## src/rtl/slew_ctrl_mc.sv

```systemverilog
// Multi-channel slew controller: one shared datapath steps each channel's cvr toward target, one channel per clk.
// Channel k updates on the (k+1)-th edge after the tick-sampling edge; done pulses after edge CH; ticks during a scan flag overrun.
module slew_ctrl_mc #(
    parameter int CH = 4,
    parameter int GW = 8,
    parameter int OW = 8,
    parameter int SW = 4
) (
    input  logic             clk,
    input  logic             nrst,
    input  logic             en,
    input  logic             tick,
    input  logic [CH*GW-1:0] current,
    input  logic [CH*GW-1:0] target,
    input  logic [SW-1:0]    step,
    input  logic [GW-1:0]    deadband,
    input  logic [OW-1:0]    cvr_min,
    input  logic [OW-1:0]    cvr_max,
    output logic [CH*OW-1:0] cvr,
    output logic [CH-1:0]    at_limit,
    output logic [CH-1:0]    locked,
    output logic             busy,
    output logic             done,
    output logic             overrun,
    output logic             cfg_err
);

    localparam int IW = (CH > 1) ? $clog2(CH) : 1;

    typedef enum logic [1:0] {S_DISABLED, S_INIT, S_IDLE, S_SCAN} state_t;

    state_t             r_state;
    logic [IW-1:0]      r_idx;
    logic [CH*OW-1:0]   r_cvr;
    logic [CH-1:0]      r_at_limit;
    logic [CH-1:0]      r_locked;
    logic               r_done;
    logic               r_overrun;

    logic [GW-1:0]      w_cur;
    logic [GW-1:0]      w_tgt;
    logic signed [GW:0] w_err;
    logic signed [GW:0] w_db;
    logic               w_up;
    logic               w_dn;
    logic [OW-1:0]      w_old;
    logic [OW-1:0]      w_clamp;
    logic [OW:0]        w_step;
    logic [OW:0]        w_sum;
    logic signed [OW:0] w_diff;
    logic [OW-1:0]      w_new;
    logic               w_lim;
    logic               w_cfg_err;

    assign w_cfg_err = (cvr_min > cvr_max);

    // Shared per-channel datapath, driven by the scan index
    always_comb begin
        w_cur   = current[r_idx*GW +: GW];
        w_tgt   = target[r_idx*GW +: GW];
        w_err   = $signed({1'b0, w_tgt}) - $signed({1'b0, w_cur});
        w_db    = $signed({1'b0, deadband});
        w_up    = (w_err > w_db);
        w_dn    = (w_err < -w_db);
        w_old   = r_cvr[r_idx*OW +: OW];
        w_clamp = w_old;
        if (w_old < cvr_min) begin
            w_clamp = cvr_min;
        end else if (w_old > cvr_max) begin
            w_clamp = cvr_max;
        end
        w_step  = {{(OW+1-SW){1'b0}}, step};
        w_sum   = {1'b0, w_clamp} + w_step;
        w_diff  = $signed({1'b0, w_clamp}) - $signed(w_step);
        w_new   = w_clamp;
        if (w_up) begin
            w_new = (w_sum > {1'b0, cvr_max}) ? cvr_max : w_sum[OW-1:0];
        end else if (w_dn) begin
            w_new = (w_diff < $signed({1'b0, cvr_min})) ? cvr_min : w_diff[OW-1:0];
        end
        w_lim   = (w_new == cvr_min) || (w_new == cvr_max);
    end

    always_ff @(posedge clk or negedge nrst) begin
        if (!nrst) begin
            r_state    <= S_DISABLED;
            r_idx      <= '0;
            r_cvr      <= '0;
            r_at_limit <= '0;
            r_locked   <= '0;
            r_done     <= 1'b0;
            r_overrun  <= 1'b0;
        end else begin
            r_done    <= 1'b0;
            r_overrun <= 1'b0;
            if (!en) begin
                // Abort anything in flight; cvr and flags keep their values
                r_state <= S_DISABLED;
                r_idx   <= '0;
            end else begin
                case (r_state)
                    S_DISABLED: r_state <= S_INIT;
                    S_INIT: begin
                        if (!w_cfg_err) begin
                            r_cvr      <= {CH{cvr_min}};
                            r_at_limit <= '1;
                        end
                        r_locked <= '0;
                        r_state  <= S_IDLE;
                    end
                    S_IDLE: begin
                        if (tick) begin
                            r_state <= S_SCAN;
                            r_idx   <= '0;
                        end
                    end
                    S_SCAN: begin
                        if (tick) begin
                            r_overrun <= 1'b1;
                        end
                        if (!w_cfg_err) begin
                            r_cvr[r_idx*OW +: OW] <= w_new;
                            r_at_limit[r_idx]     <= w_lim;
                            r_locked[r_idx]       <= !w_up && !w_dn;
                        end
                        if (r_idx == IW'(CH-1)) begin
                            r_state <= S_IDLE;
                            r_idx   <= '0;
                            r_done  <= 1'b1;
                        end else begin
                            r_idx <= r_idx + 1'b1;
                        end
                    end
                    default: r_state <= S_DISABLED;
                endcase
            end
        end
    end

    assign cvr      = r_cvr;
    assign at_limit = r_at_limit;
    assign locked   = r_locked;
    assign busy     = (r_state == S_SCAN);
    assign done     = r_done;
    assign overrun  = r_overrun;
    assign cfg_err  = w_cfg_err;

endmodule
```

## config.mk

```make
export PLATFORM = ihp-sg13g2
export DESIGN_NAME = slew_ctrl_mc
export DESIGN_NICKNAME = d
export VERILOG_FILES = /design/src/rtl/slew_ctrl_mc.sv
export SDC_FILE = /design/constraint.sdc
export NUM_CORES = 1
export LEC_CHECK = 0
export BUFFER_PORTS_ARGS = -buffer_cell sg13g2_buf_1
export CORE_ASPECT_RATIO = 0.75
export CORE_MARGIN = 22
export CORE_UTILIZATION = 60
export CTS_BUF_LIST = sg13g2_buf_4
export CTS_CLUSTER_SIZE = 7
export DETAILED_ROUTE_END_ITERATION = 6
export GPL_TIMING_DRIVEN = 0
export HOLD_SLACK_MARGIN = 0.15
export PLACE_DENSITY = 0.84
export SETUP_SLACK_MARGIN = 0.5
export SLEW_MARGIN = 20
export SYNTH_ARGS = -nofsm -noshare
export SYNTH_HDL_FRONTEND = slang
export SYNTH_SLANG_ARGS = --single-unit
```

## constraint.sdc

```tcl
create_clock -name clk -period 4.81 [get_ports clk]
set_input_delay 0.2405 -clock clk [delete_from_list [all_inputs] [get_ports clk]]
set_output_delay 0.2405 -clock clk [all_outputs]
set_load 0.02 [all_outputs]
```

## ihp-sg13g2_excerpts/config.mk

```make
# Excerpt of ihp-sg13g2/config.mk
# A value set with ?= is a default, which the design's own settings replace.
export DONT_USE_CELLS += \
sg13g2_lgcp_1 \
sg13g2_sighold \
sg13g2_slgcp_1 \
sg13g2_dfrbp_2
export IO_PLACER_V ?= Metal2
export IO_PLACER_H ?= Metal3
export CORE_MARGIN ?= 17.5
export PLACE_DENSITY ?= 0.65
export MIN_ROUTING_LAYER    ?= Metal2
export MAX_ROUTING_LAYER    ?= Metal5
```

## ihp-sg13g2_excerpts/tech.lef

```lef
# Excerpt of ihp-sg13g2/lef/sg13g2_tech.lef
LAYER Metal2
  TYPE ROUTING ;
  DIRECTION VERTICAL ;
  PITCH 0.48 ;
  WIDTH 0.20 ;
END Metal2
LAYER Metal3
  TYPE ROUTING ;
  DIRECTION HORIZONTAL ;
  PITCH 0.42 ;
  WIDTH 0.20 ;
END Metal3
LAYER Metal4
  TYPE ROUTING ;
  DIRECTION VERTICAL ;
  PITCH 0.48 ;
  WIDTH 0.20 ;
END Metal4
LAYER Metal5
  TYPE ROUTING ;
  DIRECTION HORIZONTAL ;
  PITCH 0.42 ;
  WIDTH 0.20 ;
END Metal5
# Excerpt of ihp-sg13g2/lef/sg13g2_stdcell.lef
SITE CoreSite
  CLASS CORE ;
  SIZE 0.48 BY 3.78 ;
END CoreSite
```

## ihp-sg13g2_excerpts/setRC.tcl

```tcl
# Excerpt of ihp-sg13g2/setRC.tcl
# kohm/um and pF/um, for estimates until the routed wires are extracted.
set_layer_rc -layer Metal2 -resistance 2.53519E-03 -capacitance 1.69121E-04
set_layer_rc -layer Metal3 -resistance 1.54329E-03 -capacitance 1.82832E-04
set_layer_rc -layer Metal4 -resistance 6.31424E-04 -capacitance 1.66454E-04
set_layer_rc -layer Metal5 -resistance 6.84051E-04 -capacitance 8.57431E-05
set_wire_rc -signal -resistance 2.07259E-03 -capacitance 1.73072E-04
set_wire_rc -clock -resistance 2.48603E-03 -capacitance 1.44812E-04
```

## ihp-sg13g2_excerpts/cells.lib

```liberty
/* An excerpt, not the whole library; the values are those that the flow read. It holds, for a
   selection of cell families, the type with the most instances after synthesis of run 1. Some cells
   of the worst setup path after layout of run 1 are included. Delay tables are given for some arcs
   of that path, cut to the rows and columns near its slews and loads. Of an arc's conditions, only
   those that set its delay on the path are kept. Other cells, attributes and tables are omitted. */
/* ihp-sg13g2/lib/sg13g2_stdcell_typ_1p20V_25C.lib */
library (sg13g2_stdcell_typ_1p20V_25C) {
  delay_model : table_lookup;
  capacitive_load_unit (1,pf);
  leakage_power_unit : "1pW";
  time_unit : "1ns";
  voltage_unit : "1V";
  nom_temperature : 25;
  nom_voltage : 1.2;
  operating_conditions (sg13g2_stdcell_typ_1p20V_25C) {
    process : 1;
    temperature : 25;
    voltage : 1.2;
  }
  lu_table_template (TIMING_DELAY_7x7ds1) {
    variable_1 : input_net_transition;
    variable_2 : total_output_net_capacitance;
  }
  cell (sg13g2_a22oi_1) {
    area : 10.8486;
    pin (Y) {
      direction : "output";
      function : "!((A1*A2)+(B1*B2))";
      timing () {
        related_pin : "B1";
        timing_sense : negative_unate;
        timing_type : combinational;
        when : "(A1 * !A2)";
        cell_rise (TIMING_DELAY_7x7ds1) {
          index_1 ("0.0186, 0.0966, 0.174");
          index_2 ("0.001, 0.0234");
          values ( \
            "0.0570122, 0.189285", \
            "0.0875936, 0.225227", \
            "0.108453, 0.259634" \
          );
        }
      }
    }
    pin (A1) {
      direction : "input";
      capacitance : 0.00310361;
      rise_capacitance : 0.00308057;
      fall_capacitance : 0.00312665;
    }
    pin (A2) {
      direction : "input";
      capacitance : 0.00309569;
      rise_capacitance : 0.00314706;
      fall_capacitance : 0.00304433;
    }
    pin (B1) {
      direction : "input";
      capacitance : 0.00303787;
      rise_capacitance : 0.00317505;
      fall_capacitance : 0.0029007;
    }
    pin (B2) {
      direction : "input";
      capacitance : 0.00301539;
      rise_capacitance : 0.00307879;
      fall_capacitance : 0.002952;
    }
  }
  cell (sg13g2_buf_1) {
    area : 7.2576;
    pin (X) {
      direction : "output";
      function : "A";
      timing () {
        related_pin : "A";
        timing_sense : positive_unate;
        timing_type : combinational;
        cell_fall (TIMING_DELAY_7x7ds1) {
          index_1 ("0.0186, 0.0966, 0.174");
          index_2 ("0.001, 0.0234, 0.039");
          values ( \
            "0.0526983, 0.107891, 0.142774", \
            "0.0854813, 0.142136, 0.177085", \
            "0.105421, 0.163464, 0.198522" \
          );
        }
      }
    }
    pin (A) {
      direction : "input";
      capacitance : 0.00226339;
      rise_capacitance : 0.00229273;
      fall_capacitance : 0.00223405;
    }
  }
  cell (sg13g2_dfrbpq_2) {
    area : 50.8032;
    pin (Q) {
      direction : "output";
      function : "IQ";
      timing () {
        related_pin : "CLK";
        timing_sense : non_unate;
        timing_type : rising_edge;
        cell_fall (TIMING_DELAY_7x7ds1) {
          index_1 ("0.0186, 0.0966, 0.174");
          index_2 ("0.001, 0.0468");
          values ( \
            "0.166796, 0.229169", \
            "0.204373, 0.266674", \
            "0.229688, 0.291984" \
          );
        }
      }
    }
    pin (CLK) {
      direction : "input";
      capacitance : 0.00277906;
      rise_capacitance : 0.00297907;
      fall_capacitance : 0.00254571;
    }
    pin (D) {
      direction : "input";
      capacitance : 0.00142328;
      rise_capacitance : 0.00141333;
      fall_capacitance : 0.00143324;
    }
    pin (RESET_B) {
      direction : "input";
      capacitance : 0.00513072;
      rise_capacitance : 0.00514108;
      fall_capacitance : 0.00512209;
    }
    ff (IQ,IQN) {
      clear : "RESET_B'";
      clocked_on : "CLK";
      next_state : "D";
    }
  }
  cell (sg13g2_mux2_1) {
    area : 18.144;
    pin (X) {
      direction : "output";
      function : "(!S*A0)+(S*A1)";
      timing () {
        related_pin : "S";
        timing_sense : negative_unate;
        timing_type : combinational;
        when : "(A0 * !A1)";
        cell_rise (TIMING_DELAY_7x7ds1) {
          index_1 ("0.0186, 0.0966");
          index_2 ("0.001, 0.0234");
          values ( \
            "0.115562, 0.184804", \
            "0.148863, 0.218209" \
          );
        }
      }
    }
    pin (A0) {
      direction : "input";
      capacitance : 0.00278055;
      rise_capacitance : 0.00282301;
      fall_capacitance : 0.00273808;
    }
    pin (A1) {
      direction : "input";
      capacitance : 0.00288461;
      rise_capacitance : 0.0029269;
      fall_capacitance : 0.00284232;
    }
    pin (S) {
      direction : "input";
      capacitance : 0.00505031;
      rise_capacitance : 0.00509659;
      fall_capacitance : 0.00500403;
    }
  }
  cell (sg13g2_nand2_1) {
    area : 7.2576;
    cell_leakage_power : 81.2456;
    pin (Y) {
      direction : "output";
      function : "!(A*B)";
      timing () {
        related_pin : "B";
        timing_sense : negative_unate;
        timing_type : combinational;
        cell_fall (TIMING_DELAY_7x7ds1) {
          index_1 ("0.0186, 0.0966");
          index_2 ("0.001, 0.0234");
          values ( \
            "0.0350609, 0.128175", \
            "0.0596944, 0.16506" \
          );
        }
      }
    }
    pin (A) {
      direction : "input";
      capacitance : 0.00288593;
      rise_capacitance : 0.00292764;
      fall_capacitance : 0.00284422;
    }
    pin (B) {
      direction : "input";
      capacitance : 0.00297812;
      rise_capacitance : 0.00309603;
      fall_capacitance : 0.0028602;
    }
  }
  cell (sg13g2_nor2_1) {
    area : 7.2576;
    cell_leakage_power : 82.9235;
    pin (Y) {
      direction : "output";
      function : "!(A+B)";
    }
    pin (A) {
      direction : "input";
      capacitance : 0.00304068;
      rise_capacitance : 0.00301218;
      fall_capacitance : 0.00306918;
    }
    pin (B) {
      direction : "input";
      capacitance : 0.00291906;
      rise_capacitance : 0.00299277;
      fall_capacitance : 0.00284534;
    }
  }
  cell (sg13g2_nor4_2) {
    area : 21.7728;
    pin (Y) {
      direction : "output";
      function : "!(A+B+C+D)";
      timing () {
        related_pin : "D";
        timing_sense : negative_unate;
        timing_type : combinational;
        cell_fall (TIMING_DELAY_7x7ds1) {
          index_1 ("0.0186, 0.0966, 0.174");
          index_2 ("0.001, 0.0468");
          values ( \
            "0.023581, 0.0761434", \
            "0.047281, 0.122949", \
            "0.0596324, 0.158041" \
          );
        }
      }
    }
    pin (A) {
      direction : "input";
      capacitance : 0.00575888;
      rise_capacitance : 0.00569235;
      fall_capacitance : 0.0058254;
    }
    pin (B) {
      direction : "input";
      capacitance : 0.00571716;
      rise_capacitance : 0.00569981;
      fall_capacitance : 0.0057345;
    }
    pin (C) {
      direction : "input";
      capacitance : 0.00567206;
      rise_capacitance : 0.00570015;
      fall_capacitance : 0.00564397;
    }
    pin (D) {
      direction : "input";
      capacitance : 0.00553397;
      rise_capacitance : 0.00571868;
      fall_capacitance : 0.00534926;
    }
  }
  cell (sg13g2_o21ai_1) {
    area : 9.072;
    cell_leakage_power : 126.64;
    pin (Y) {
      direction : "output";
      function : "!((A1+A2)*B1)";
      timing () {
        related_pin : "A2";
        timing_sense : negative_unate;
        timing_type : combinational;
        cell_fall (TIMING_DELAY_7x7ds1) {
          index_1 ("0.174, 0.3294");
          index_2 ("0.001, 0.0234");
          values ( \
            "0.0752713, 0.197652", \
            "0.0903018, 0.244209" \
          );
        }
      }
    }
    pin (A1) {
      direction : "input";
      capacitance : 0.00337155;
      rise_capacitance : 0.00346418;
      fall_capacitance : 0.00327892;
    }
    pin (A2) {
      direction : "input";
      capacitance : 0.0033406;
      rise_capacitance : 0.00352754;
      fall_capacitance : 0.00315366;
    }
    pin (B1) {
      direction : "input";
      capacitance : 0.00320963;
      rise_capacitance : 0.00329962;
      fall_capacitance : 0.00311964;
    }
  }
}
```

=== Yosys cells after proc, flatten, opt, wreduce, memory -nomap -nowiden ===
Index checks and enable logic that the tools add are counted.

* Flip-flop bits (word level): 46
* Input port bits: 96
* Output and inout bits: 44
* Logic and storage cells: 82

* $add $sub $neg: 6
* Magnitude comparators: 9
* Equality and inequality tests: 11
* Shift-type cells: 5
* Multiplexer cells: 33
* Reductions and logical operators: 11

{| class="wikitable"
|+ Operator list
! cell !! number
|-
| $shiftx A32 B6 Y8 || 3
|-
| $mux W32 || 2
|-
| $pmux W32 S2 || 1
|-
| $mux W8 || 6
|-
| $neg A5 Y34 || 1
|-
| $shift A8 B34 Y32 const A || 1
|-
| $shiftx A8 B34 Y32 || 1
|-
| $bwmux W32 || 1
|-
| $lt A9 B9 Y1 || 2
|-
| $eq A8 B8 Y1 || 2
|-
| $gt A8 B8 Y1 || 2
|-
| $pmux W4 S2 || 2
|-
| $mux W2 || 6
|-
| $mux W4 || 3
|-
| $add A8 B4 Y9 || 1
|-
| $gt A9 B8 Y1 || 1
|-
| $gt A9 B9 Y1 || 1
|-
| $neg A8 Y9 || 1
|-
| $sub A8 B4 Y9 || 1
|-
| $sub A8 B8 Y9 || 1
|-
| $bwmux W4 || 2
|-
| $lt A8 B8 Y1 || 1
|-
| $pmux W2 S4 || 1
|-
| $mux W1 || 7
|-
| other kinds (19) || 25
|}

=== Logic depth before layout (Yosys ltp) ===
Gate-level depths: netlist of run 1.

* Word-level depth: 14
* Depth in mapped cells: 28
* Mapped depth without buffers: 19

=== Worst setup path before layout of run 1 ===
Ideal clock, no wire load.

* Path kind: register to register
* Start point: register r_idx[1]
* End point: register r_at_limit[0] (netlist: at_limit[0])
* Setup time: 0.123 ns
* Arrival time: 3.530 ns
* Path slack: 1.158 ns
* Cell stages (with the launch flop): 28
* Path buffers: 8
* Period minus slack after synthesis: 3.652 ns
* Cell sequence: dfrbpq_1 buf_16 mux4_1 buf_8 xnor2_1 nand4_1 nor4_2 nor4_1 buf_4 mux2_1 buf_4 mux2_1 a21oi_1 a221oi_1 buf_2 buf_4 a21oi_1 nor4_1 nand3_1 a22oi_1 buf_4 mux2_1 a221oi_1 buf_2 a21o_1 nor4_2 nand3b_1 mux2_1

* Word-level cells in the longest chain between the ends: 14
* Elaborated cells between the ends (all ways): 29
* Those cells by class: add/sub: 3; order compare: 8; eq/ne: 2; shift: 3; mux: 11; reduce/logical: 2

{| class="wikitable"
|+ Ends and longest elaborated chain
! what !! RTL line !! text
|-
| from (decl) || 33 || <nowiki>logic [IW-1:0] r_idx;</nowiki>
|-
| from (signal assigned) || 131 || <nowiki>r_idx <= r_idx + 1'b1;</nowiki>
|-
| $shiftx A32 B6 Y8 || 65 || <nowiki>w_old = r_cvr[r_idx*OW +: OW];</nowiki>
|-
| $gt A8 B8 Y1 || 69 || <nowiki>end else if (w_old > cvr_max) begin</nowiki>
|-
| $mux W8 || 69 ||
|-
| $mux W8 || 67 || <nowiki>if (w_old < cvr_min) begin</nowiki>
|-
| $sub A8 B4 Y9 || 74 || <nowiki>w_diff = $signed({1'b0, w_clamp}) - $signed(w_step);</nowiki>
|-
| $lt A9 B9 Y1 || 79 || <nowiki>w_new = (w_diff < $signed({1'b0, cvr_min})) ? cvr_min : w_diff[OW-1:0];</nowiki>
|-
| $mux W8 || 79 ||
|-
| $mux W8 || 78 || <nowiki>end else if (w_dn) begin</nowiki>
|-
| $mux W8 || 76 || <nowiki>if (w_up) begin</nowiki>
|-
| $eq A8 B8 Y1 || 81 || <nowiki>w_lim = (w_new == cvr_min) || (w_new == cvr_max);</nowiki>
|-
| $logic_or A1 B1 Y1 || 81 ||
|-
| $bwmux W4 * || 123 || <nowiki>r_at_limit[r_idx] <= w_lim;</nowiki>
|-
| $mux W4 * || 121 || <nowiki>if (!w_cfg_err) begin</nowiki>
|-
| $pmux W4 S2 * || 101 || <nowiki>case (r_state)</nowiki>
|-
| to (signal, indexed assignment) || 123 ||
|-
| to (decl) || 35 || <nowiki>logic [CH-1:0] r_at_limit;</nowiki>
|}

Every way passes the cells marked *; elsewhere a longest branch is shown, timed or not. The select of a mux whose other input is x is not followed.
A chain may end at the register's enable or synchronous reset.

=== Worst setup path in the final report of run 1 ===
* Start point: register r_idx[1]
* End point: register r_cvr[0] (netlist: cvr[0])

* Word-level cells in the longest chain between the ends: 13
* Elaborated cells between the ends (all ways): 24
* Those cells by class: add/sub: 4; order compare: 6; shift: 5; mux: 9

{| class="wikitable"
|+ Ends and longest elaborated chain
! what !! RTL line !! text
|-
| $shiftx A32 B6 Y8 || 65 ||
|-
| $gt A8 B8 Y1 || 69 ||
|-
| $mux W8 || 69 ||
|-
| $mux W8 || 67 ||
|-
| $sub A8 B4 Y9 || 74 ||
|-
| $lt A9 B9 Y1 || 79 ||
|-
| $mux W8 || 79 ||
|-
| $mux W8 || 78 ||
|-
| $mux W8 || 76 ||
|-
| $shiftx A8 B34 Y32 || 122 || <nowiki>r_cvr[r_idx*OW +: OW] <= w_new;</nowiki>
|-
| $bwmux W32 * || 122 ||
|-
| $mux W32 * || 121 ||
|-
| $pmux W32 S2 * || 101 ||
|-
| to (signal assigned) || 105 || <nowiki>r_cvr <= {CH{cvr_min}};</nowiki>
|-
| to (signal, indexed assignment) || 122 ||
|-
| to (decl) || 34 || <nowiki>logic [CH*OW-1:0] r_cvr;</nowiki>
|}

Marked as above.

=== The excerpt's cells in the synthesized netlist of run 1 ===
{| class="wikitable"
|+ Instances and area
! cell type !! number !! area of all instances (µm²)
|-
| o21ai_1 || 100 || 907.2
|-
| nor2_1 || 91 || 660.4
|-
| nand2_1 || 89 || 645.9
|-
| buf_1 || 53 || 384.7
|-
| a22oi_1 || 49 || 531.6
|-
| mux2_1 || 30 || 544.3
|-
| nor4_2 || 4 || 87.1
|-
| types not in the excerpt (30) || 576 || 8482.3
|-
| total || 992 || 12243.5
|}

=== Cell delays on the worst setup path of the routed design of run 1 ===
Extracted parasitics: loads include the wires, and delays are computed at the effective capacitance, not at the whole load.

* Path kind: register to register
* Clock arrival at the launching flip-flop: 0.2281 ns

{| class="wikitable"
|+ Arcs
! cell type !! arc !! edges !! wire delay to the input (ns) !! slew at the input (ns) !! load capacitance (pF) !! arc delay (ns) !! arrival at the output (ns)
|-
| dfrbpq_2 || CLK->Q || rise->fall || 0.0000 || 0.0453 || 0.0174 || 0.2019 || 0.4300
|-
| buf_16 || A->X || fall->fall || 0.0001 || 0.0394 || 0.0663 || 0.0843 || 0.5144
|-
| buf_16 || A->X || fall->fall || 0.0008 || 0.0281 || 0.0295 || 0.0726 || 0.5877
|-
| buf_16 || A->X || fall->fall || 0.0009 || 0.0217 || 0.0702 || 0.0751 || 0.6637
|-
| mux2_1 || S->X || fall->rise || 0.0054 || 0.0298 || 0.0113 || 0.1522 || 0.8213
|-
| buf_1 || A->X || rise->rise || 0.0002 || 0.0628 || 0.0072 || 0.0868 || 0.9083
|-
| buf_1 || A->X || rise->rise || 0.0001 || 0.0395 || 0.0069 || 0.0760 || 0.9844
|-
| nand2_1 || B->Y || rise->fall || 0.0001 || 0.0376 || 0.0070 || 0.0670 || 1.0514
|-
| a21o_1 || A2->X || fall->fall || 0.0001 || 0.0824 || 0.0050 || 0.1376 || 1.1891
|-
| a221oi_1 || C1->Y || fall->rise || 0.0000 || 0.0327 || 0.0044 || 0.0911 || 1.2802
|-
| buf_2 || A->X || rise->rise || 0.0000 || 0.1238 || 0.0337 || 0.1526 || 1.4329
|-
| nor4_2 || D->Y || rise->fall || 0.0010 || 0.0796 || 0.0038 || 0.0465 || 1.4804
|-
| [19 not listed] || n/a || n/a || n/a || n/a || n/a || n/a || n/a
|-
| buf_1 || A->X || fall->fall || 0.0000 || 0.0239 || 0.0036 || 0.0612 || 3.5677
|-
| buf_1 || A->X || fall->fall || 0.0000 || 0.0213 || 0.0054 || 0.0646 || 3.6323
|-
| buf_2 || A->X || fall->fall || 0.0001 || 0.0262 || 0.0110 || 0.0780 || 3.7104
|-
| a221oi_1 || A2->Y || fall->rise || 0.0002 || 0.0294 || 0.0140 || 0.2386 || 3.9492
|-
| o21ai_1 || A2->Y || rise->fall || 0.0002 || 0.2352 || 0.0082 || 0.1245 || 4.0739
|-
| buf_1 || A->X || fall->fall || 0.0000 || 0.0817 || 0.0030 || 0.0842 || 4.1582
|-
| buf_1 || A->X || fall->fall || 0.0000 || 0.0218 || 0.0038 || 0.0608 || 4.2190
|-
| buf_1 || A->X || fall->fall || 0.0000 || 0.0218 || 0.0042 || 0.0619 || 4.2809
|-
| o21ai_1 || B1->Y || fall->rise || 0.0000 || 0.0230 || 0.0067 || 0.0475 || 4.3284
|-
| nor2_1 || B->Y || rise->fall || 0.0001 || 0.1075 || 0.0157 || 0.0970 || 4.4255
|-
| a21o_1 || A2->X || fall->fall || 0.0002 || 0.0818 || 0.0098 || 0.1514 || 4.5770
|-
| a22oi_1 || B1->Y || fall->rise || 0.0002 || 0.0466 || 0.0061 || 0.0987 || 4.6759
|}

* Arrival time: 4.6760 ns
* Data required time: 4.9055 ns
* Path slack: 0.2296 ns

==> flow_summary.ini, run 1 <==
[synth]
syn_avg_cell_area_um2 = 12.3
yosysWarnings = 1
ys_ff_latch = 46
synthCells = 992
syn-num-nets = 1088
synth_seq_area_share_pct = 18.4
yosysUniqueCellTypes = 37
syn_area_um2 = 12200

[die]
io_pins = 140
chipWidth_um = 209
core_region_area_um2 = 19900
tapCellCount = 0
chipHeight_um = 168
start_util_pct = 61.5
dieArea_um2 = 35000
rows = 32

[timing]
fin_setup_tns_ns = 0
drv_fanout = 0
finalClockSkew_ns = 0.00575
period_minus_slack_ns = 4.58
slew_violations = 0
hold_violations = 0
relSlewSlack_pct = 85.4
finalCritPeriodShare_pct = 95.2
rsz0062_at_grt = true
worst_pin_slew_ns = 0.365
hold_ws_ns = 0.195
max_freq_ghz = 0.218
setup_violations = 0

[final_layout]
layout_commonest_cell = buf_1
syn2layout_area_growth_pct = 24.5
stdcell_count = 1305
n_antenna_cell = 0
mostFrequentLayoutCells = buf_1 (319), o21ai_1 (100), nand2_1 (89), nor2_1 (89), inv_1 (76)
drive_gt1_share_pct = 8.51
nets = 1401
n_fill_cell = 881

[route]
first_iter_violations = 880
ant_nets = 0
drc = 0
via_per_inst = 7.26
vias = 9476
drt-pass1-iter-count = 5
wire_per_inst_um = 31.4
wl_mm = 41.0

[setup_path]
crit_arrival_ns = 4.68
crit_required_ns = 4.91
cp-start-kind = flip-flop
path_class = flip-flop to flip-flop
crit_top_cell = buf_1
cp_slowest_cell = a221oi_1
critPathMaxStageDelay_ns = 0.24
crit_fanout = 8
end_kind = flip-flop

[power_and_ir_drop]
clock_power_share_pct = 4.4
leakagePower_nw = 403
comb_power_share_pct = 76.5
vdd_ir_drop_max_v = 0.00506
p_sw_share_pct = 45.8
internal_power_mw = 1.93
finalPower_mw = 3.55
p_sw_mw = 1.63
p_per_area_nw_per_um2 = 233
seq_power_share_pct = 19.1

[grt]
grt_pass1_vias = 8403
antenna_found_initial = 0
grt_max_degree = 9
grt_pass1_wl_mm = 58.3
grt-ovfl-total = 0
grt_usage_pct = 14.1

[clocking]
cts-buffers-inserted = 9
root_buffer = buf_4
htree_levels = 3
cts_tree = done
clock_path_buffers = 2
path_clk_slew_ns = 0.05
cts.sinks = 46
clock_latency_ns = 0.23

[status]
status = completed

[placed_design]
place_congestion = 0.596
dp_cells = 1179
place_hpwl_mm = 30.1
port_buffers = 125

[min_path]
holdCritPathClass = input port to flip-flop

[run]
maxCapViolations = 0
==> power groups by stage <==
stage,clock [mW],combinational (mW),sequential (mW)
after floorplan,0,1.44,0.722
after CTS,0.156,2.28,0.674
final,0.157,2.72,0.678
after global placement,0,1.93,0.679
after global routing,0.170,2.85,0.684
after detailed placement,0,2.03,0.680
==> state kept, by name, indices dropped and copies added (netlist names) <==
| name | count |
|---|---|
| overrun | 1 |
| r_state | 2 |
| cvr | 32 |
| done | 1 |
| r_idx | 2 |
| locked | 4 |
| at_limit | 4 |
==> per-stage QoR <==
step / util [%] / setup slack, ns / area [µm²]
after floorplan: - / 1.16 / 12200
after global placement: 66.0 / 0.136 / 13200
after detailed placement: 68.3 / -0.732 / 13600
after CTS: 73.4 / 0.501 / 14600
after global routing: 76.5 / 0.0599 / 15200
final: 76.5 / 0.230 / 15200
==> cell usage after synthesis <==
| master | n | area, µm² |
|---|---|---|
| mux4_1 | 23 | 876 |
| dfrbpq_1 | 46 | 2250 |
| nor2b_1 | 17 | 154 |
| nand3_1 | 38 | 345 |
| a21oi_1 | 52 | 472 |
| nor2_2 | 1 | 10.9 |
| mux2_1 | 30 | 544 |
| or3_1 | 5 | 63.5 |
| nand2_2 | 1 | 10.9 |
| buf_8 | 8 | 189 |
| o21ai_1 | 100 | 907 |
| buf_2 | 16 | 145 |
| nand3b_1 | 2 | 25.4 |
| inv_2 | 1 | 7.26 |
| buf_1 | 53 | 385 |
| nor3_1 | 36 | 327 |
| nor4_1 | 17 | 185 |
| nand2_1 | 89 | 646 |
| and3_2 | 2 | 25.4 |
| or2_1 | 16 | 145 |
| and4_1 | 5 | 72.6 |
| and3_1 | 6 | 76.2 |
| nor3_2 | 1 | 16.3 |
| nor4_2 | 4 | 87.1 |
| a221oi_1 | 37 | 537 |
| a22oi_1 | 49 | 532 |
| nor2_1 | 91 | 660 |
| or4_1 | 7 | 102 |
| nand2b_1 | 24 | 218 |
| buf_16 | 2 | 90.7 |
| xor2_1 | 8 | 116 |
| and2_1 | 26 | 236 |
| inv_1 | 74 | 403 |
| buf_4 | 10 | 145 |
| xnor2_1 | 37 | 537 |
| a21o_1 | 37 | 470 |
| nand4_1 | 21 | 229 |
==> critical path: cells and delay by family (launching register included) <==
| family | cells | cell delay, ns |
|---|---|---|
| buffers and inverters | 24 | 1.97 |
| AO/OA/AOI/OAI | 9 | 1.12 |
| AND/OR/NAND/NOR | 8 | 0.98 |
| flip-flops | 1 | 0.20 |
| multiplexers | 1 | 0.15 |
==> cell families (layout without fill, tap and decap cells) <==
family | count (synthesis) | in the layout | synth area share (%)
AOI/OAI and AO/OA | 275 | 275 | 23.8
xor gates and xnor gates | 45 | 45 | 5.33
muxes | 53 | 53 | 11.6
DFF | 46 | 46 | 18.4
buffers and inverters | 164 | 477 | 11.1
and+or+nand+nor | 409 | 409 | 29.7
==> per-layer routing <==
layer   global-route usage, %  up-vias  routed length [µm]
Metal3                   23.1      866               18000
Metal2                   33.1     4328               17300
Metal5                  0.235        -                 690
Metal1                      -     4233                   -
Metal4                   1.25       49                5000
==> repair_timing <==
action                                  4_1_cts  5_1_grt
setup buffers                                61       54
hold buffers                                  0        0
gates resized for setup                      52       29
endpoints found under the hold margin         0        0
endpoints found under the setup margin       36       28
pin swaps                                    28       26
==> worst paths after layout <==
check	startpoint	endpoint	slack, ns	cells after the start
worst min-delay path	tick	overrun	0.19	3
worst max-delay path	r_idx[1]	cvr[0]	0.23	42
max in group asynchronous	nrst	at_limit[2]	3.88	4
worst min register to register	locked[3]	locked[3]	0.30	2
worst max register to register	r_idx[1]	cvr[0]	0.23	42
min in group asynchronous	nrst	locked[2]	0.36	2
==> cell type report <==
type,count,area [µm²],share of cell area (%)
Multi-Input combinational cell,782,8750,57.4
Timing Repair Buffer,302,2580,16.9
Sequential cell,46,2260,14.8
Buffer,89,1100,7.22
Inverter,75,410,2.69
Clock buffer,9,131,0.857
Clock inverter,2,10.9,0.0714
(Power assumes the default switching activity.)
==> inputs of run 2 (changes only) <==
==> constraint.sdc (replaced) <==
create_clock -name clk -period 4.81 [get_ports clk]
set_input_delay 0.481 -clock clk [delete_from_list [all_inputs] [get_ports clk]]
set_output_delay 0.481 -clock clk [all_outputs]
set_load 0.02 [all_outputs]
==> flow_summary.ini, run 2 (same netlist as run 1, synthesis figures left out) <==
[final_layout]
n_antenna_cell = 0
nets = 1394
layout_commonest_cell = buf_1
mostFrequentLayoutCells = buf_1 (310), o21ai_1 (100), nand2_1 (89)
drive_gt1_share_pct = 8.71
largest_reg_flops = 32
final_core_util_pct = 75.8
syn2layout_area_growth_pct = 23.3

[timing]
slew_violations = 0
finalClockSkew_ns = 0.00485
finalCritPeriodShare_pct = 96.6
fin_setup_tns_ns = 0
worst_pin_slew_ns = 0.349
drv_fanout = 0
period_minus_slack_ns = 4.65
max_freq_ghz = 0.215
setup_violations = 0
hold_ws_ns = 0.299
rsz0062_at_grt = true
worst_slack_ns = 0.161
relSlewSlack_pct = 86.1
hold_violations = 0

[placed_design]
place_hpwl_mm = 30.1
place_congestion = 0.596
port_buffers = 125
dpl_worst_slack_ns = -0.732

[clocking]
cts-buffers-inserted = 9
clock_latency_ns = 0.23
htree_levels = 3
holdBufCountCts = 0
clock_path_buffers = 2
cts.sinks = 46
path_clk_slew_ns = 0.04
cts_tree = done
root_buffer = buf_4

[route]
wire_per_inst_um = 30.9
vias = 9363
wl_metal3_mm = 17.8
wl_metal2_mm = 16.4
drc = 0
via_per_inst = 7.21
first_iter_violations = 845
ant_nets = 0
wl_metal4_mm = 5.31
wl_mm = 40.2
drt-pass1-iter-count = 4

[power_and_ir_drop]
finalPower_mw = 3.47
p_per_area_nw_per_um2 = 230
leakagePower_nw = 406
seq_power_share_pct = 19.6
internal_power_mw = 1.87
vdd_ir_drop_max_v = 0.00503
comb_power_share_pct = 75.9
p_sw_share_pct = 46.0
p_sw_mw = 1.60
clock_power_share_pct = 4.5

[setup_path]
end_kind = flip-flop
critPathBufInv = 19
crit_top_cell = buf_1
crit_required_ns = 4.92
rr_startpoint = r_idx[1]
path_class = input port to flip-flop
startpoint = cvr_min[2]
reg2reg_depth = 38
path_delay_family = buffers and inverters
cp-start-kind = input port
crit_arrival_ns = 4.76
timing.rr.end = at_limit[0]
timing.reg2reg.setup_slack_ns = 0.18
path_depth = 36
cp_slowest_cell = or4_1
crit_end = at_limit[0]
critPathMaxStageDelay_ns = 0.25
crit_fanout = 8

[grt]
grt_max_degree = 9
grt-ovfl-total = 0
grt_pass1_vias = 8362
antenna_found_initial = 0
grt_usage_pct = 14.1
grt_pass1_wl_mm = 58.2

[die]
rows = 32
tapCellCount = 0
io_pins = 140
chipHeight_um = 168
dieArea_um2 = 35000
chipWidth_um = 209
start_util_pct = 61.5
core_region_area_um2 = 19900

[status]
status = completed

[run]
maxCapViolations = 0

[min_path]
hold_start = locked[3]
holdCritPathClass = flip-flop to flip-flop
==> run 2: stage by stage <==
step	instance area, µm²	cells
final	15100	1298
after global routing	15100	1298
after CTS	14600	1253
after detailed placement	13600	1179
after global placement	13200	1117
after floorplan	12200	992
==> run 2: timing repair <==
| action | CTS | global route |
|---|---|---|
| endpoints found under the setup margin | 36 | 29 |
| setup buffers | 63 | 45 |
| pin swaps | 29 | 32 |
| resized for setup | 52 | 20 |
==> run 2: worst min path at each step <==
stage | end | slack, ns | cells past startpoint
floorplan | locked[0] | 0.33 | 2
global placement | locked[3] | 0.28 | 2
detailed placement | locked[3] | 0.28 | 2
CTS | locked[3] | 0.29 | 2
global route | locked[3] | 0.31 | 2
finish | locked[3] | 0.30 | 2
==> run 2: power by group through the flow <==
stage                     Clock (mW)  Sequential [mW]  Combinational [mW]
after global routing           0.171            0.684                2.77
after floorplan                    0            0.722                1.44
after detailed placement           0            0.680                2.03
final                          0.157            0.679                2.63
after global placement             0            0.679                1.93
after CTS                      0.156            0.674                2.28
==> run 2: layout make-up <==
cell class / instances / area (µm²)
Clock inverter: 2 / 10.9
Inverter: 75 / 412
Multi-Input combinational cell: 782 / 8740
Timing Repair Buffer: 295 / 2480
Fill cell: 907 / 4820
Clock buffer: 9 / 131
Sequential cell: 46 / 2260
Buffer: 89 / 1070
==> run 2: worst reg2reg max path, delay by kind of cell, from the launching register on <==
kind | cells | stage delay, ns
multiplexers | 2 | 0.34
XOR/XNOR | 1 | 0.15
buffers and inverters | 19 | 1.71
AND/OR/NAND/NOR | 9 | 1.18
AO/OA/AOI/OAI | 7 | 0.93
flip-flops | 1 | 0.20
==> run 2: metal layers <==
| metal | up-vias | GRT usage, % | share of wire (%) |
|---|---|---|---|
| Metal2 | 4188 | 33.1 | 41 |
| Metal4 | 63 | 1.29 | 13 |
| Metal5 | - | 0.410 | 1.6 |
| Metal3 | 891 | 22.8 | 44 |
| Metal1 | 4221 | - | - |
==> inputs of run 3 (changes only) <==
--- a/config.mk
+++ b/config.mk
@@ -5,7 +5,7 @@
 export SDC_FILE = /design/constraint.sdc
 export NUM_CORES = 1
 export LEC_CHECK = 0
-export BUFFER_PORTS_ARGS = -buffer_cell sg13g2_buf_1
+export BUFFER_PORTS_ARGS = -buffer_cell sg13g2_buf_4
 export CORE_ASPECT_RATIO = 0.75
 export CORE_MARGIN = 22
 export CORE_UTILIZATION = 60
==> flow_summary.ini, run 3 (same netlist as run 1, synthesis figures left out) <==
[timing]
relSlewSlack_pct = 86.3
max_freq_ghz = 0.223
period_minus_slack_ns = 4.49
setup_violations = 0
worst_pin_slew_ns = 0.344
slew_violations = 0
drv_fanout = 0
rsz0062_at_grt = true
finalClockSkew_ns = 0.00715
finalCritPeriodShare_pct = 93.3
hold_violations = 0

[min_path]
holdCritPathClass = flip-flop to flip-flop

[final_layout]
layout_commonest_cell = buf_4
fin_area_um2 = 15700
drive_gt1_share_pct = 19.2
nets = 1364
stdcell_count = 1268
syn2layout_area_growth_pct = 28.4
mostFrequentLayoutCells = buf_4 (157), buf_1 (155), o21ai_1 (100)
n_antenna_cell = 0
largest_reg_flops = 32

[die]
chipWidth_um = 209
start_util_pct = 61.5
rows = 32
dieArea_um2 = 35000
tapCellCount = 0
io_pins = 140
chipHeight_um = 168
core_region_area_um2 = 19900

[power_and_ir_drop]
comb_power_share_pct = 75.7
clock_power_share_pct = 4.5
leakagePower_nw = 376
p_per_area_nw_per_um2 = 220
vdd_ir_drop_max_v = 0.0110
p_sw_share_pct = 45.2
p_sw_mw = 1.56
internal_power_mw = 1.90
seq_power_share_pct = 19.8

[grt]
grt_usage_pct = 13.9
grt_pass1_vias = 8341
grt-ovfl-total = 0
antenna_found_initial = 0
grt_max_degree = 9
grt_pass1_wl_mm = 57.6

[clocking]
clock_latency_ns = 0.23
cts-buffers-inserted = 9
cts.sinks = 46
cts_tree = done
clock_path_buffers = 2
holdBufCountCts = 0
root_buffer = buf_4
path_clk_slew_ns = 0.05
htree_levels = 3

[setup_path]
crit_arrival_ns = 4.60
cp_slowest_cell = nor4_2
critPathMaxStageDelay_ns = 0.27
crit_required_ns = 4.92
cp-start-kind = flip-flop
path_class = flip-flop to flip-flop
crit_top_cell = buf_8
end_kind = flip-flop
timing.reg2reg.setup_slack_ns = 0.32
crit_fanout = 8

[route]
wl_mm = 38.7
vias = 8919
drt-pass1-iter-count = 5
drc = 0
wire_per_inst_um = 30.5
first_iter_violations = 907
via_per_inst = 7.03
ant_nets = 0

[placed_design]
port_buffers = 125
dp_cells = 1179
postPlaceCellArea_um2 = 14500
place_congestion = 0.593
place_hpwl_mm = 30.7

[status]
status = completed

[run]
maxCapViolations = 0
-- run 3: area by class of cell --
type / count / area, µm²
fillers: 910 / 4190
multi-input cells: 782 / 8770
repair buffers: 265 / 3100
flip-flops and latches: 46 / 2260
clock inverters: 2 / 10.9
plain buffers: 89 / 1040
clock buffers: 9 / 131
inverters: 75 / 410
-- run 3: worst paths after layout --
| check | start | end | depth (start not counted) |
|---|---|---|---|
| min in group asynchronous | nrst | locked[1] | 2 |
| worst max register to register | r_idx[1] | at_limit[0] | 34 |
| worst min-delay path | locked[1] | locked[1] | 2 |
| worst max-delay path | r_idx[1] | at_limit[0] | 34 |
| max in group asynchronous | nrst | r_idx[0] | 3 |
| worst min register to register | locked[1] | locked[1] | 2 |
-- run 3: per-layer routing --
metal | up-vias | share of wire [%] | wire, µm | global-route usage [%]
Metal1 | 4150 | - | - | -
Metal2 | 4128 | 44 | 17000 | 32.1
Metal3 | 629 | 47 | 18300 | 24.0
Metal4 | 12 | 8.4 | 3230 | 0.467
Metal5 | - | 0.28 | 107 | 0
-- run 3: power groups by stage --
stage	Clock, mW	Combinational, mW	Sequential (mW)
3_3_place_gp	0	2.02	0.685
2_1_floorplan	0	1.44	0.722
5_1_grt	0.169	2.75	0.690
4_1_cts	0.156	2.29	0.682
3_5_place_dp	0	2.11	0.687
6_report	0.156	2.62	0.684
-- run 3: timing repair --
item,4_1_cts,5_1_grt
setup buffers,48,30
resized for setup,43,32
pin swaps,28,32
setup endpoints to repair,36,28
-- run 3: worst max-delay path: cells and delay by family (launching register included) --
kind | cells | cell delay [ns]
and+or+nand+nor | 10 | 1.62
buffers and inverters | 15 | 1.44
muxes | 4 | 0.56
AOI/OAI and AO/OA | 5 | 0.56
DFF | 1 | 0.20
-- run 3: per-stage QoR --
stage | total power, mW | TNS [ns] | worst slack [ns] | hold slack (ns) | utilization [%]
CTS | 3.13 | 0 | 0.500 | 0.296 | 76.6
detailed placement | 2.80 | -6.34 | -0.558 | 0.283 | 72.9
global placement | 2.70 | 0 | 0.0966 | 0.283 | 70.6
floorplan | 2.16 | 0 | 1.09 | 0.328 | -
global route | 3.61 | 0 | 0.163 | 0.320 | 78.9
finish | 3.46 | 0 | 0.322 | 0.299 | 78.9
